## src/rtl/coldstorage_pkg.sv

```systemverilog
// Shared constants, parser state encoding and message struct for the cold-storage UART command path.
package coldstorage_pkg;

  localparam logic [7:0] CMD_L   = 8'h4C;
  localparam logic [7:0] CMD_A   = 8'h41;
  localparam logic [7:0] CMD_B   = 8'h42;
  localparam logic [7:0] CMD_C   = 8'h43;
  localparam logic [7:0] CMD_D   = 8'h44;
  localparam logic [7:0] CHR_0   = 8'h30;
  localparam logic [7:0] CHR_9   = 8'h39;
  localparam logic [7:0] CHR_CR  = 8'h0D;
  localparam logic [7:0] CHR_LF  = 8'h0A;
  localparam logic [7:0] CHR_ACK = 8'h4B;
  localparam logic [7:0] CHR_NAK = 8'h45;

  // Controller refreshes the LCD every 0.5 s; the hold must outlast one interval plus a cycle.
  localparam int LCD_INTERVAL_CYCLES = 50_000_000;
  localparam int HOLD_CYCLES_DEF     = LCD_INTERVAL_CYCLES + 2;
  localparam int TIMEOUT_CYCLES_DEF  = 10_000_000;

  typedef enum logic [1:0] {
    IDLE    = 2'd0,
    GOT_CMD = 2'd1,
    GOT_V0  = 2'd2,
    GOT_V1  = 2'd3
  } parse_state_t;

  typedef struct packed {
    logic [7:0] cmd;
    logic [7:0] v0;
    logic [7:0] v1;
  } cmd_msg_t;

  function automatic logic is_cmd(input logic [7:0] b);
    return (b == CMD_L) || (b == CMD_A) || (b == CMD_B) || (b == CMD_C) || (b == CMD_D);
  endfunction

  function automatic logic is_digit(input logic [7:0] b);
    return (b >= CHR_0) && (b <= CHR_9);
  endfunction

  function automatic logic is_term(input logic [7:0] b);
    return (b == CHR_CR) || (b == CHR_LF);
  endfunction

endpackage

```

## src/rtl/msg_hold_timer.sv

```systemverilog
// Loadable down-counter that stretches a one-cycle accept into a level lasting HOLD_CYCLES clocks.
module msg_hold_timer
  import coldstorage_pkg::*;
#(
  parameter int HOLD_CYCLES = HOLD_CYCLES_DEF
) (
  input  logic clk,
  input  logic rst_n,
  input  logic load,
  output logic active
);

  localparam int CW = $clog2(HOLD_CYCLES + 1);

  logic [CW-1:0] r_cnt;
  logic          r_active;

  // A load always wins over expiry, so back-to-back accepts keep the level solid.
  always_ff @(posedge clk or negedge rst_n) begin
    if (!rst_n) begin
      r_cnt    <= '0;
      r_active <= 1'b0;
    end else if (load) begin
      r_cnt    <= CW'(HOLD_CYCLES - 1);
      r_active <= 1'b1;
    end else if (r_cnt != '0) begin
      r_cnt    <= r_cnt - CW'(1);
    end else begin
      r_active <= 1'b0;
    end
  end

  assign active = r_active;

endmodule

```

## src/rtl/uart_cmd_parser.sv

```systemverilog
// Frames UART bytes into <cmd><digit><digit><CR|LF> commands for the logic controller.
// Define UART_CMD_ECHO_EN to add a one-entry 'K'/'E' status echo on tx_data/tx_valid/tx_ready.
module uart_cmd_parser
  import coldstorage_pkg::*;
#(
  parameter int TIMEOUT_CYCLES = TIMEOUT_CYCLES_DEF,
  parameter int HOLD_CYCLES    = HOLD_CYCLES_DEF,
  parameter int ERR_W          = 8
) (
  input  logic             clk,
  input  logic             rst_n,
  input  logic [7:0]       rx_data,
  input  logic             rx_valid,
  output logic [7:0]       chr_cmd,
  output logic [7:0]       chr_val0,
  output logic [7:0]       chr_val1,
  output logic             rx_msg_done,
  output logic             msg_pulse,
  output logic             busy,
  output logic [ERR_W-1:0] err_count
`ifdef UART_CMD_ECHO_EN
  ,
  output logic [7:0]       tx_data,
  output logic             tx_valid,
  input  logic             tx_ready
`endif
);

  localparam int TW = $clog2(TIMEOUT_CYCLES + 1);

  parse_state_t     r_state, w_next;
  cmd_msg_t         r_shadow, r_out;
  logic             r_busy, r_pulse;
  logic [ERR_W-1:0] r_err;
  logic [TW-1:0]    r_to_cnt;

  logic w_ld_cmd, w_ld_v0, w_ld_v1, w_accept, w_err, w_timeout;

  always_ff @(posedge clk or negedge rst_n) begin
    if (!rst_n) r_state <= IDLE;
    else        r_state <= w_next;
  end

  always_comb begin
    w_next    = r_state;
    w_ld_cmd  = 1'b0;
    w_ld_v0   = 1'b0;
    w_ld_v1   = 1'b0;
    w_accept  = 1'b0;
    w_err     = 1'b0;
    w_timeout = 1'b0;
    if (rx_valid) begin
      case (r_state)
        IDLE: begin
          if (is_cmd(rx_data)) begin
            w_ld_cmd = 1'b1;
            w_next   = GOT_CMD;
          end
        end
        GOT_CMD: begin
          if (is_digit(rx_data)) begin
            w_ld_v0 = 1'b1;
            w_next  = GOT_V0;
          end else begin
            w_err = 1'b1;
          end
        end
        GOT_V0: begin
          if (is_digit(rx_data)) begin
            w_ld_v1 = 1'b1;
            w_next  = GOT_V1;
          end else begin
            w_err = 1'b1;
          end
        end
        GOT_V1: begin
          if (is_term(rx_data)) begin
            w_accept = 1'b1;
            w_next   = IDLE;
          end else begin
            w_err = 1'b1;
          end
        end
        default: w_next = IDLE;
      endcase
      // An offending cmd char starts a fresh message instead of being thrown away.
      if (w_err) begin
        if (is_cmd(rx_data)) begin
          w_ld_cmd = 1'b1;
          w_next   = GOT_CMD;
        end else begin
          w_next   = IDLE;
        end
      end
    end else if (r_state != IDLE && r_to_cnt == TW'(TIMEOUT_CYCLES - 1)) begin
      w_timeout = 1'b1;
      w_next    = IDLE;
    end
  end

  always_ff @(posedge clk or negedge rst_n) begin
    if (!rst_n) begin
      r_to_cnt <= '0;
    end else if (rx_valid || r_state == IDLE || w_timeout) begin
      r_to_cnt <= '0;
    end else begin
      r_to_cnt <= r_to_cnt + TW'(1);
    end
  end

  always_ff @(posedge clk or negedge rst_n) begin
    if (!rst_n) begin
      r_shadow <= '{cmd: CHR_0, v0: CHR_0, v1: CHR_0};
      r_out    <= '{cmd: CHR_0, v0: CHR_0, v1: CHR_0};
      r_busy   <= 1'b0;
      r_pulse  <= 1'b0;
      r_err    <= '0;
    end else begin
      if (w_ld_cmd) r_shadow.cmd <= rx_data;
      if (w_ld_v0)  r_shadow.v0  <= rx_data;
      if (w_ld_v1)  r_shadow.v1  <= rx_data;
      // Shadow still holds the full message while the terminator is being sampled.
      if (w_accept) r_out <= r_shadow;
      r_pulse <= w_accept;
      r_busy  <= (w_next != IDLE);
      if ((w_err || w_timeout) && (r_err != '1)) r_err <= r_err + ERR_W'(1);
    end
  end

  msg_hold_timer #(
    .HOLD_CYCLES(HOLD_CYCLES)
  ) u_hold (
    .clk   (clk),
    .rst_n (rst_n),
    .load  (w_accept),
    .active(rx_msg_done)
  );

  assign chr_cmd   = r_out.cmd;
  assign chr_val0  = r_out.v0;
  assign chr_val1  = r_out.v1;
  assign msg_pulse = r_pulse;
  assign busy      = r_busy;
  assign err_count = r_err;

`ifdef UART_CMD_ECHO_EN
  logic [7:0] r_tx_data;
  logic       r_tx_valid;

  // Single slot: the newest status overwrites anything not yet taken.
  always_ff @(posedge clk or negedge rst_n) begin
    if (!rst_n) begin
      r_tx_data  <= 8'h00;
      r_tx_valid <= 1'b0;
    end else if (w_accept) begin
      r_tx_data  <= CHR_ACK;
      r_tx_valid <= 1'b1;
    end else if (w_err || w_timeout) begin
      r_tx_data  <= CHR_NAK;
      r_tx_valid <= 1'b1;
    end else if (r_tx_valid && tx_ready) begin
      r_tx_valid <= 1'b0;
    end
  end

  assign tx_data  = r_tx_data;
  assign tx_valid = r_tx_valid;
`endif

endmodule

```

## config.mk

```make
export PLATFORM = asap7
export DESIGN_NAME = uart_cmd_parser
export DESIGN_NICKNAME = d
export VERILOG_FILES = /design/src/rtl/coldstorage_pkg.sv /design/src/rtl/msg_hold_timer.sv /design/src/rtl/uart_cmd_parser.sv
export SDC_FILE = /design/constraint.sdc
export NUM_CORES = 1
export LEC_CHECK = 0
export BUFFER_PORTS_ARGS = -buffer_cell BUFx2_ASAP7_75t_R
export CAP_MARGIN = 25
export CORE_ASPECT_RATIO = 0.75
export CORE_MARGIN = 1.2
export CORE_UTILIZATION = 55
export CORNER = WC
export DETAILED_ROUTE_END_ITERATION = 8
export PLACE_DENSITY = 0.88
export SKIP_CTS_REPAIR_TIMING = 1
export SYNTH_ARGS = -nofsm -noshare
export SYNTH_HDL_FRONTEND = slang
export SYNTH_SLANG_ARGS = --single-unit
```

## constraint.sdc

```tcl
# times in ps, capacitances in fF
create_clock -name clk -period 539 [get_ports clk]
set_input_delay 53.9 -clock clk [delete_from_list [all_inputs] [get_ports clk]]
set_output_delay 53.9 -clock clk [all_outputs]
set_load 0.5 [all_outputs]
```

After elaboration in Yosys (flattened, before gate mapping)
Cells that the tools add are included.
- equal/unequal tests: 13
- add/sub/neg operators: 3
- reduce and logical (&&, ||, !) cells: 17
- magnitude comparators: 2
- mux-type cells: 34
- operators with widths (kind ; count):
    two-way mux 26 bit ; 2
    equality test 8 x 7 -> 1 bit, second input constant ; 5
    nonzero test 26 bit ; 1
    subtractor 26 x 1 -> 26 bit, second input constant ; 1
    adder 24 x 1 -> 24 bit, second input constant ; 1
    equality test 24 bit, second input constant ; 1
    two-way mux 24 bit ; 1
    two-way mux 1 bit ; 22
    equality test 8 x 4 -> 1 bit, second input constant ; 2
    two-way mux 2 bit ; 7
    adder 8 x 1 -> 8 bit, second input constant ; 1
    >= comparator 8 x 6 -> 1 bit, second input constant ; 1
    <= comparator 8 x 6 -> 1 bit, second input constant ; 1
    logical OR 1 bit ; 8
    != test 8 bit, second input constant ; 1
    one-hot mux 2 bit (4 select lines) ; 1
    nonzero test 2 bit ; 3
    equality test 2 bit, second input constant ; 2
    logical AND 1 bit ; 3
    equality test 2 x 1 -> 1 bit, second input constant ; 1
    logical NOT 2 bit ; 1
    != test 2 bit, second input constant ; 1
    one-hot mux 1 bit (2 select lines) ; 1
    OR reduction 2 bit ; 1
- bits in registers: 111
- output and inout port bits: 35
- logic and storage cells: 82

Longest topological paths before layout
Gate-level depths: netlist (run 1).
- depth in word-level cells: 10
- mapped depth: 8
- depth with buffers taken out: 7

Hierarchy
A second synthesis (run 1) with hierarchy kept.
- cell total of the unflattened synthesis: 506
- area, all modules: 78.922 µm²
- modules (own cells, without submodules) (module ; cells each ; instances ; sequential area each (µm²) ; area each (µm²)):
    uart_cmd_parser ; 358 ; 1 ; 31.843 ; 56.016
    msg_hold_timer ; 148 ; 1 ; 10.235 ; 22.905

Least setup slack after synthesis (run 1)
OpenSTA, ideal clock, no wires.
- path kind: register to register
- start point: register r_to_cnt[0]
- end point: register r_to_cnt[23]
- stages on the path, launching flop included: 8
- required time: 505.7 ps
- arrival time: 478.6 ps
- setup slack: 27.1 ps
- period minus slack after synthesis: 511.9 ps
- cells stage by stage: DFFASRHQNx1 OR5x1 BUFx6f OR3x2 OR4x2 OR3x1 XNOR2x1 AND2x4
- longest elaborated chain between the ends: 6
- elaborated cells between the ends (all ways): 7
- ends and longest elaborated chain (item ; line ; RTL):
    start: declaration ; uart_cmd_parser.sv:35 ; logic [TW-1:0] r_to_cnt;
    start signal: assignment ; uart_cmd_parser.sv:107 ; r_to_cnt <= r_to_cnt + TW'(1);
    branches (longest 5 deep; another with adder 24 x 1 -> 24 bit) ; -- ;
    two-way mux 24 bit * ; uart_cmd_parser.sv:104 ; end else if (rx_valid || r_state == IDLE || w_timeout) begin
Mark *: on every way between the ends.
A chain may end at the register's enable or synchronous reset.

Worst setup path after layout (run 1)
- start point: register r_to_cnt[2]
- end point: register r_to_cnt[23]
Same word-level chain as after synthesis.

==> qor.yml, run 1 <==
startpoint_type: "register"
synth_simple_gate_area_share_pct: 25.2
critPathArrivalTime_ps: 585
setup_viol: 0
wl_m4_microns: 120
outcome: "completed"
wl_m2_microns: 470
yosysSeqAreaShare_pct: 54.5
setup_tns_ps: 0
grt_pass1_vias: 4494
tightest_slew_ps: 245
dr.pass1.iters: 3
drtAntennaViolNets: 0
cts_tree: "built"
synth-xor-area-share_pct: 5.42
num-fill-cells: 589
num_vias: 4925
cts.sinks: 111
gp_congestion: 0.538
slew_headroom_pct: 23.3
skew_ps: 8.43
wl_per_cell_microns: 1.66
place_ws_ps: 32.2
async_flop_share_pct: 100
area_delta_synth_final_pct: 16.3
htree_levels: 3
drt_iter0_markers: 117
io_pins: 46
p_leak_nw: 903
synth.avg_cell_area_sq_um: 0.158
drv_cap: 0
synth_comb_area_leader: "simple AND/OR/NAND/NOR gates"
crit_fanout: 7
cts_buffers: 9
cp-end-kind: "register"
fp.dieW_microns: 16.1
synthCells: 490
reg2reg_depth: 6
remaining_drc_errors: 0
io_buffers: 45
rows: 37
vdd_ir_drop_max_mv: 1.39
synth_area_sq_um: 77.2
powerDensity_nw_per_um2: 4090
hp-class: "primary input to asynchronous set/reset pin"
synthFlopType: "DFFASRHQNx1"
die-area_sq_um: 204
clk_pin_slew_ps: 47
core_area_sq_um: 136
routed_wl_microns: 1230
grt_setup_unrepaired: "false"
wl_m3_microns: 602
ys_types: 35
synth_compound_area_share_pct: 10.1
nNetsFinal: 674
report.final.slew_viol_count: 0
grt_start_max_net_pins: 70
cts_buffer_depth: 2
initial_utilization_pct: 56.8
setup_slack_ps: 23.2
max_freq_ghz: 1.94
period_share_pct: 95.7
crit_type: "register to register"
drive_gt1_share_pct: 27.9
overflow: 0
antenna_cells: 0
clockRootBuffer: "BUFx4"
grt_pass1_wl_microns: 2070
final_cell_mix: "111 x DFFASRHQNx1, 111 x TIEHIx1, 65 x BUFx2"
clk_latency_ps: 99
die_h_microns: 12.7
ys_warn_count: 1
final_hold_viol_count: 0
ys_ff_latch: 111
grt_use_total_pct: 7.49
vias_per_cell: 6.65
dp_hpwl_microns: 901
crit_required_ps: 608
fin_crit_ps: 516
synthAdderAreaFrac_pct: 0
## cells in the mapped netlist (2+ instances only)
| cell | count | area share [%] |
|---|---|---|
| AND2x2 | 20 | 2.3 |
| AND3x1 | 36 | 4.1 |
| AND4x1 | 13 | 1.7 |
| AND5x1 | 8 | 1.2 |
| AO21x1 | 15 | 1.7 |
| AOI21x1 | 14 | 2.1 |
| BUFx2 | 15 | 1.4 |
| DFFASRHQNx1 | 111 | 54 |
| INVx1 | 53 | 3.0 |
| NAND2x1 | 64 | 7.2 |
| NAND3x1 | 3 | 0.62 |
| NOR2x1 | 21 | 2.4 |
| NOR3x1 | 2 | 0.42 |
| OA21x2 | 34 | 4.5 |
| OAI21x1 | 5 | 0.76 |
| OR2x2 | 12 | 1.4 |
| OR2x4 | 3 | 0.45 |
| OR3x1 | 14 | 1.6 |
| OR4x1 | 7 | 0.93 |
| OR5x1 | 2 | 0.30 |
| XNOR2x2 | 15 | 3.1 |
| XOR2x2 | 10 | 2.1 |
## state kept, by name, indices dropped and copies added, names as in the netlist
register       cells
err_count          8
chr_val1           8
r_shadow          24
r_to_cnt          24
u_hold.active      1
u_hold.r_cnt      26
busy               1
msg_pulse          1
r_state            2
chr_cmd            8
chr_val0           8
## power by group
group | switching [mW] | total (mW) | internal [mW] | leakage, nW
clock network | 0.0604 | 0.0983 | 0.0378 | 28.1
registers | 0.0213 | 0.190 | 0.169 | 253
logic | 0.0365 | 0.0791 | 0.0420 | 621
total | 0.118 | 0.367 | 0.248 | 903
## worst max-delay path: stages (launching register included)
cell and delay [ps]:
DFFASRHQNx1 114, OR5x1 96, OR3x2 75, OR4x2 86, OR3x1 61, XNOR2x1 24
AND2x4 31
## through the flow
| step | std cells | hold WS (ps) | total power [mW] | area, sq um | utilization, % |
|---|---|---|---|---|---|
| detailed placement | 720 | 84.8 | 0.272 | 87.7 | 64.5 |
| CTS | 735 | -11.3 | 0.368 | 89.3 | 65.7 |
| global route | 741 | 6.76 | 0.380 | 89.8 | 66.0 |
| global placement | 720 | 84.8 | 0.270 | 87.7 | 64.5 |
| floorplan | 600 | 11.1 | 0.251 | 82.0 | - |
| finish | 741 | 6.83 | 0.367 | 89.8 | 66.0 |
## metal layers
layer  part of all wire [%]  up-vias  track usage [%]
M3                       49      277             14.3
M7                        0        -                0
M6                        0        0                0
M4                      9.8       36             2.55
M1                        -     1846                -
M2                       38     2766             17.9
M5                      2.8        0             2.24
## final cells by class
| cell class | instances | area, sq um | area share, % |
|---|---|---|---|
| Clock buffer | 11 | 1.30 | 1.45 |
| Clock inverter | 4 | 0.350 | 0.390 |
| Inverter | 53 | 2.35 | 2.61 |
| Multi-Input combinational cell | 308 | 31.5 | 35.0 |
| Sequential cell | 111 | 42.1 | 46.9 |
| Tap cell | 74 | 2.16 | 2.40 |
| Tie cell | 111 | 4.86 | 5.41 |
| Timing Repair Buffer | 69 | 5.23 | 5.83 |
## worst paths after layout
path                                               start                          end  slack (ps)
worst min-delay path                               rst_n  u_hold.r_cnt[2]$_DFFE_PN0P_           7
worst max register to register     r_to_cnt[2]$_DFF_PN0_       r_to_cnt[23]$_DFF_PN0_          23
worst min register to register  r_shadow[12]$_DFFE_PN1P_     r_shadow[12]$_DFFE_PN1P_          85
max in group asynchronous                          rst_n        r_to_cnt[2]$_DFF_PN0_         351
min in group clk                              rx_data[3]     r_shadow[11]$_DFFE_PN0P_          20
worst max-delay path               r_to_cnt[2]$_DFF_PN0_       r_to_cnt[23]$_DFF_PN0_          23
## cells by family (layout without fill, tap and decap cells)
logic type,count (synthesis),in the layout
XOR/XNOR,26,26
AND/OR/NAND/NOR,209,209
other,1,111
buffers and inverters,70,137
AO/OA/AOI/OAI,73,73
flip-flops,111,111
Note: power is estimated with default switching activity, not from simulation.
==> run 2: changes to the inputs <==
==> constraint.sdc (replaced) <==
# times in ps, capacitances in fF
create_clock -name clk -period 539 [get_ports clk]
set_input_delay 0 -clock clk [delete_from_list [all_inputs] [get_ports clk]]
set_output_delay 0 -clock clk [all_outputs]
set_load 0.5 [all_outputs]
==> run 2 against run 1 <==
Effect of this change: setup slack worse by 8.0 ps; global-route usage increased by 0.27 points; core utilization rose by 1.0 points; highest routed layer unchanged; largest power group unchanged; die area did not move.
==> qor.yml, run 2 (synthesis gave the netlist of run 1 again) <==
outcome: "completed"  # unchanged
wl_per_cell_microns: 1.75  # was 1.66 microns
dp_cells: 717  # was 720
cts_buffer_depth: 2  # unchanged
wl_m3_microns: 670  # was 602 microns
worstReg2RegEnd: "r_to_cnt[23]$_DFF_PN0_"  # unchanged
final_cells: 757  # was 741
vias_per_cell: 6.75  # was 6.65
initial_utilization_pct: 56.8  # unchanged
dr.pass1.iters: 3  # unchanged
fp.dieW_microns: 16.1  # unchanged
area_delta_synth_final_pct: 18.1  # was 16.3%
p_int_uw: 255  # was 248 uW
die-area_sq_um: 204  # unchanged
gp_congestion: 0.562  # was 0.538
antenna_cells: 0  # unchanged
crit_fanout: 7  # unchanged
reg2reg_slack_ps: 15  # was 23 ps
report.final.slew_viol_count: 0  # unchanged
wl_m2_microns: 465  # was 470 microns
holdWs_ps: 2.23  # was 6.83 ps
drv_cap: 0  # unchanged
grt_setup_unrepaired: "false"  # unchanged
clk_pin_slew_ps: 45  # was 47 ps
hp-class: "primary input to register"  # was primary input to asynchronous set/reset pin
largest_reg_flops: 26  # unchanged
grt_use_total_pct: 7.77  # was 7.49%
num-fill-cells: 626  # was 589
startpoint_type: "register"  # unchanged
clockRootBuffer: "BUFx4"  # unchanged
grt_pass1_vias: 4594  # was 4494
reg2reg_from: "r_to_cnt[2]$_DFF_PN0_"  # unchanged
min_to: "r_shadow[21]$_DFFE_PN1P_"
cts_buffers: 9  # unchanged
critPathArrivalTime_ps: 591  # was 585 ps
die_h_microns: 12.7  # unchanged
drtAntennaViolNets: 0  # unchanged
clk_latency_ps: 97  # was 99 ps
power_frac_seq_pct: 50.6  # was 51.7%
setup_viol: 0  # unchanged
cp-end-kind: "register"  # unchanged
num_vias: 5110  # was 4925
final_cell_mix: "111 x DFFASRHQNx1, 111 x TIEHIx1, 78 x BUFx2"  # was 111 x DFFASRHQNx1, 111 x TIEHIx1, 65 x BUFx2
cts_tree: "built"  # unchanged
grt_start_max_net_pins: 67  # was 70
rows: 37  # unchanged
overflow: 0  # unchanged
wl_m4_microns: 158  # was 120 microns
cts.sinks: 111  # unchanged
p_leak_nw: 926  # was 903 nW
reg2reg_depth: 6  # unchanged
max_freq_ghz: 1.91  # was 1.94 GHz
crit_path_start: "r_to_cnt[2]$_DFF_PN0_"  # unchanged
tightest_slew_ps: 180  # was 245 ps
vdd_ir_drop_max_mv: 1.95  # was 1.39 mV
remaining_drc_errors: 0  # unchanged
p_sw_share_pct: 31.7  # was 32.2%
crit_required_ps: 607  # was 608 ps
seq_area_sq_um: 42.1  # unchanged
slew_headroom_pct: 43.6  # was 23.3%
period_share_pct: 97.2  # was 95.7%
drive_gt1_share_pct: 29.6  # was 27.9%
reg.largest.list: "u_hold.r_cnt x26, r_shadow x24, r_to_cnt x24"  # unchanged
grt_pass1_wl_microns: 2150  # was 2070 microns
hold_path_depth: 4
p_clk_share_pct: 27.3  # was 26.7%
p_comb_share_pct: 22.1  # was 21.5%
nNetsFinal: 689  # was 674
slowest_stage: "DFFASRHQNx1"  # unchanged
final_hold_viol_count: 0  # unchanged
fin_util_pct: 67.1  # was 66.0%
fin_crit_ps: 524  # was 516 ps
htree_levels: 3  # unchanged
setup_slack_ps: 15.2  # was 23.2 ps
crit_type: "register to register"  # unchanged
multiInputGateArea_sq_um: 31.5  # unchanged
dp_hpwl_microns: 929  # was 901 microns
drt_iter0_markers: 122  # was 117
top_register: "u_hold.r_cnt"  # unchanged
io_pins: 46  # unchanged
routed_wl_microns: 1330  # was 1230 microns
worst_path_largest_cell_delay_ps: 112  # was 114 ps
powerDensity_nw_per_um2: 4110  # was 4090 nW/um^2
setup_tns_ps: 0  # unchanged
switching_power_uw: 119  # was 118 uW
skew_ps: 8.27  # was 8.43 ps
path_cells: "OR5x1 -> OR3x2 -> OR4x2 -> OR3x1 -> XNOR2x1 -> AND2x4"  # unchanged
io_buffers: 45  # unchanged
place_ws_ps: 27.1  # was 32.2 ps
min-delay-start: "rx_data[5]"
core_area_sq_um: 136  # unchanged
[run 2: changes by cell type in the layout (fill, tap and decap cells not counted), sizes merged]
cell,before,now
BUF,80,96
[run 2: power groups by stage]
| stage | logic [mW] | clock network, mW | registers [mW] |
|---|---|---|---|
| 2_1_floorplan | 0.0604 | 0 | 0.191 |
| 3_3_place_gp | 0.0766 | 0 | 0.193 |
| 3_5_place_dp | 0.0783 | 0 | 0.194 |
| 4_1_cts | 0.0786 | 0.103 | 0.190 |
| 5_1_grt | 0.0878 | 0.108 | 0.192 |
| 6_report | 0.0829 | 0.102 | 0.190 |
[run 2: stage by stage]
stage	power (mW)	area, sq um
CTS	0.371	89.3
global placement	0.270	87.5
detailed placement	0.272	87.5
global route	0.388	91.2
finish	0.375	91.2
floorplan	0.251	82.0
[run 2: routing by layer]
metal  part of all wire [%]  up-vias  global-route usage (%)
M1                        -     1879                       -
M2                       35     2847                    18.4
M3                       50      347                    15.1
M4                       12       37                    2.46
M5                      2.4        0                    2.28
M6                        0        0                       0
M7                        0        -                       0
[run 2: cell type report]
cell class	instances	share of cell area, %
inverter	53	2.57
tap	74	2.37
clock inverter	4	0.352
timing repair buffer	84	7.13
sequential	111	46.1
tie	111	5.32
multi-input combinational	308	34.5
clock buffer	12	1.61
[run 2: how the worst max path moves through the flow]
stage / endpoint / depth (start not counted)
final: r_to_cnt[23]$_DFF_PN0_ / 6
after global routing: r_to_cnt[23]$_DFF_PN0_ / 6
after CTS: r_to_cnt[23]$_DFF_PN0_ / 6
after detailed placement: r_to_cnt[23]$_DFF_PN0_ / 6
after global placement: r_to_cnt[23]$_DFF_PN0_ / 6
after floorplan: r_to_cnt[23]$_DFF_PN0_ / 7
[run 2: worst max-delay path: cells and delay by family, from the launching register on]
family                    cells  cell delay (ps)
DFF                           1              112
and+or+nand+nor               5              354
xor gates and xnor gates      1               27
==> run 3: changes to the inputs <==
--- a/config.mk
+++ b/config.mk
@@ -12,7 +12,9 @@
 export CORE_UTILIZATION = 55
 export CORNER = WC
 export DETAILED_ROUTE_END_ITERATION = 8
+export HOLD_SLACK_MARGIN = 15.0
 export PLACE_DENSITY = 0.88
+export RECOVER_POWER = 50
 export SKIP_CTS_REPAIR_TIMING = 1
 export SYNTH_ARGS = -nofsm -noshare
 export SYNTH_HDL_FRONTEND = slang
==> run 3 against run 2 <==
Effect of this change: the flow now finishes with violations (max-slew violations); fmax up 0.15%; setup slack better by 0.79 ps; final cell count is 0.66% higher; global-route usage did not move; highest routed layer unchanged.
==> qor.yml, run 3 (synthesis gave the netlist of run 1 again) <==
outcome: "complete, but fails checks"  # was completed
violations: "max-slew violations"
core_area_sq_um: 136  # unchanged
fin_area_sq_um: 91.4  # was 91.2 sq um
gp_congestion: 0.562  # unchanged
tightest_slew_ps: 447  # was 180 ps
wl_m3_microns: 678  # was 670 microns
slowest_stage: "DFFASRHQNx1"  # unchanged
grt_setup_unrepaired: "false"  # unchanged
dp_cells: 717  # unchanged
power_uw: 376  # was 375 uW
reg.largest.list: "u_hold.r_cnt x26, r_shadow x24, r_to_cnt x24"  # unchanged
post_dp_cell_area_sq_um: 87.5  # unchanged
period_share_pct: 97.0  # was 97.2%
cts_buffer_depth: 2  # unchanged
fin_crit_ps: 523  # was 524 ps
place_ws_ps: 27.1  # unchanged
crit_type: "register to register"  # unchanged
max_freq_ghz: 1.91  # about the same
num_vias: 5117  # was 5110
grt_use_total_pct: 7.77  # unchanged
multiInputGateArea_sq_um: 31.5  # unchanged
reg2reg_depth: 6  # unchanged
area_delta_synth_final_pct: 18.4  # was 18.1%
hp-class: "primary input to register"  # unchanged
final_hold_viol_count: 0  # unchanged
clk_latency_ps: 98  # was 97 ps
startpoint_type: "register"  # unchanged
grt_pass1_wl_microns: 2150  # unchanged
io_buffers: 45  # unchanged
skew_ps: 8.34  # was 8.27 ps
rows: 37  # unchanged
setup_slack_ps: 16.0  # was 15.2 ps
critPathArrivalTime_ps: 591  # about the same
crit_fanout: 7  # unchanged
dp_hpwl_microns: 929  # unchanged
cts_tree: "built"  # unchanged
wl_m2_microns: 468  # was 465 microns
drv_cap: 0  # unchanged
dr.pass1.iters: 4  # was 3
crit_required_ps: 607  # about the same
clockRootBuffer: "BUFx4"  # unchanged
setup_tns_ps: 0  # unchanged
clk_pin_slew_ps: 45  # about the same
num-fill-cells: 626  # unchanged
cts_buffers: 9  # unchanged
final_cells: 762  # was 757
wl_m4_microns: 162  # was 158 microns
holdWs_ps: 18.9  # was 2.23 ps
cts.sinks: 111  # unchanged
initial_utilization_pct: 56.8  # unchanged
report.final.slew_viol_count: 65  # was 0
largest_reg_flops: 26  # unchanged
drive_gt1_share_pct: 30.1  # was 29.6%
overflow: 0  # unchanged
path_cells: "OR5x1 -> OR3x2 -> OR4x2 -> OR3x1 -> XNOR2x1 -> AND2x4"  # unchanged
remaining_drc_errors: 0  # unchanged
top_register: "u_hold.r_cnt"  # unchanged
nNetsFinal: 694  # was 689
grt_start_max_net_pins: 67  # unchanged
routed_wl_microns: 1340  # was 1330 microns
antenna_cells: 0  # unchanged
p_leak_nw: 928  # was 926 nW
fp.dieW_microns: 16.1  # unchanged
io_pins: 46  # unchanged
worst_path_largest_cell_delay_ps: 112  # about the same
die-area_sq_um: 204  # unchanged
cp-end-kind: "register"  # unchanged
powerDensity_nw_per_um2: 4110  # about the same
die_h_microns: 12.7  # unchanged
seq_area_sq_um: 42.1  # unchanged
hold_path_depth: 5  # was 4
fin_util_pct: 67.3  # was 67.1%
drtAntennaViolNets: 0  # unchanged
final_cell_mix: "111 x DFFASRHQNx1, 111 x TIEHIx1, 85 x BUFx2"  # was 111 x DFFASRHQNx1, 111 x TIEHIx1, 78 x BUFx2
grt_pass1_vias: 4594  # unchanged
setup_viol: 0  # unchanged
vias_per_cell: 6.72  # was 6.75
wl_per_cell_microns: 1.76  # was 1.75 microns
htree_levels: 3  # unchanged
slew_headroom_pct: -39.7  # was 43.6%
vdd_ir_drop_max_mv: 1.95  # about the same
drt_iter0_markers: 124  # was 122
run 3: changes by cell type in the layout (fill, tap and decap cells not counted), sizes merged:
cell | before | now
BUF | 96 | 101
run 3: final timing paths:
path	to	start	slack, ps
worst min-delay path	r_shadow[21]$_DFFE_PN1P_	rx_valid	19
worst min register to register	r_shadow[12]$_DFFE_PN1P_	r_shadow[12]$_DFFE_PN1P_	85
max in group asynchronous	chr_cmd[4]$_DFFE_PN1P_	rst_n	188
min in group asynchronous	chr_val0[6]$_DFFE_PN0P_	rst_n	41
worst max-delay path	r_to_cnt[23]$_DFF_PN0_	r_to_cnt[2]$_DFF_PN0_	16
worst max register to register	r_to_cnt[23]$_DFF_PN0_	r_to_cnt[2]$_DFF_PN0_	16
run 3: worst max-delay path: cells and delay by family, from the launching register on:
kind          cells  cell delay, ps
xor+xnor          1              26
flops             1             112
simple gates      5             354
run 3: final cells by class:
class | instances | share of cell area, %
Clock inverter | 4 | 0.351
Timing Repair Buffer | 89 | 7.37
Sequential cell | 111 | 46.0
Clock buffer | 12 | 1.61
Multi-Input combinational cell | 308 | 34.4
Tie cell | 111 | 5.31
Inverter | 53 | 2.57
Tap cell | 74 | 2.36
run 3: per-layer routing:
layer,track usage [%],part of all wire (%)
M7,0,0
M6,0,0
M5,2.28,2.5
M4,2.46,12
M3,15.1,50
M2,18.4,35
run 3: power breakdown:
part	total [mW]	switching (mW)	internal (mW)
registers	0.190	0.0211	0.169
logic	0.0835	0.0381	0.0448
clock network	0.102	0.0602	0.0423
total	0.376	0.119	0.256
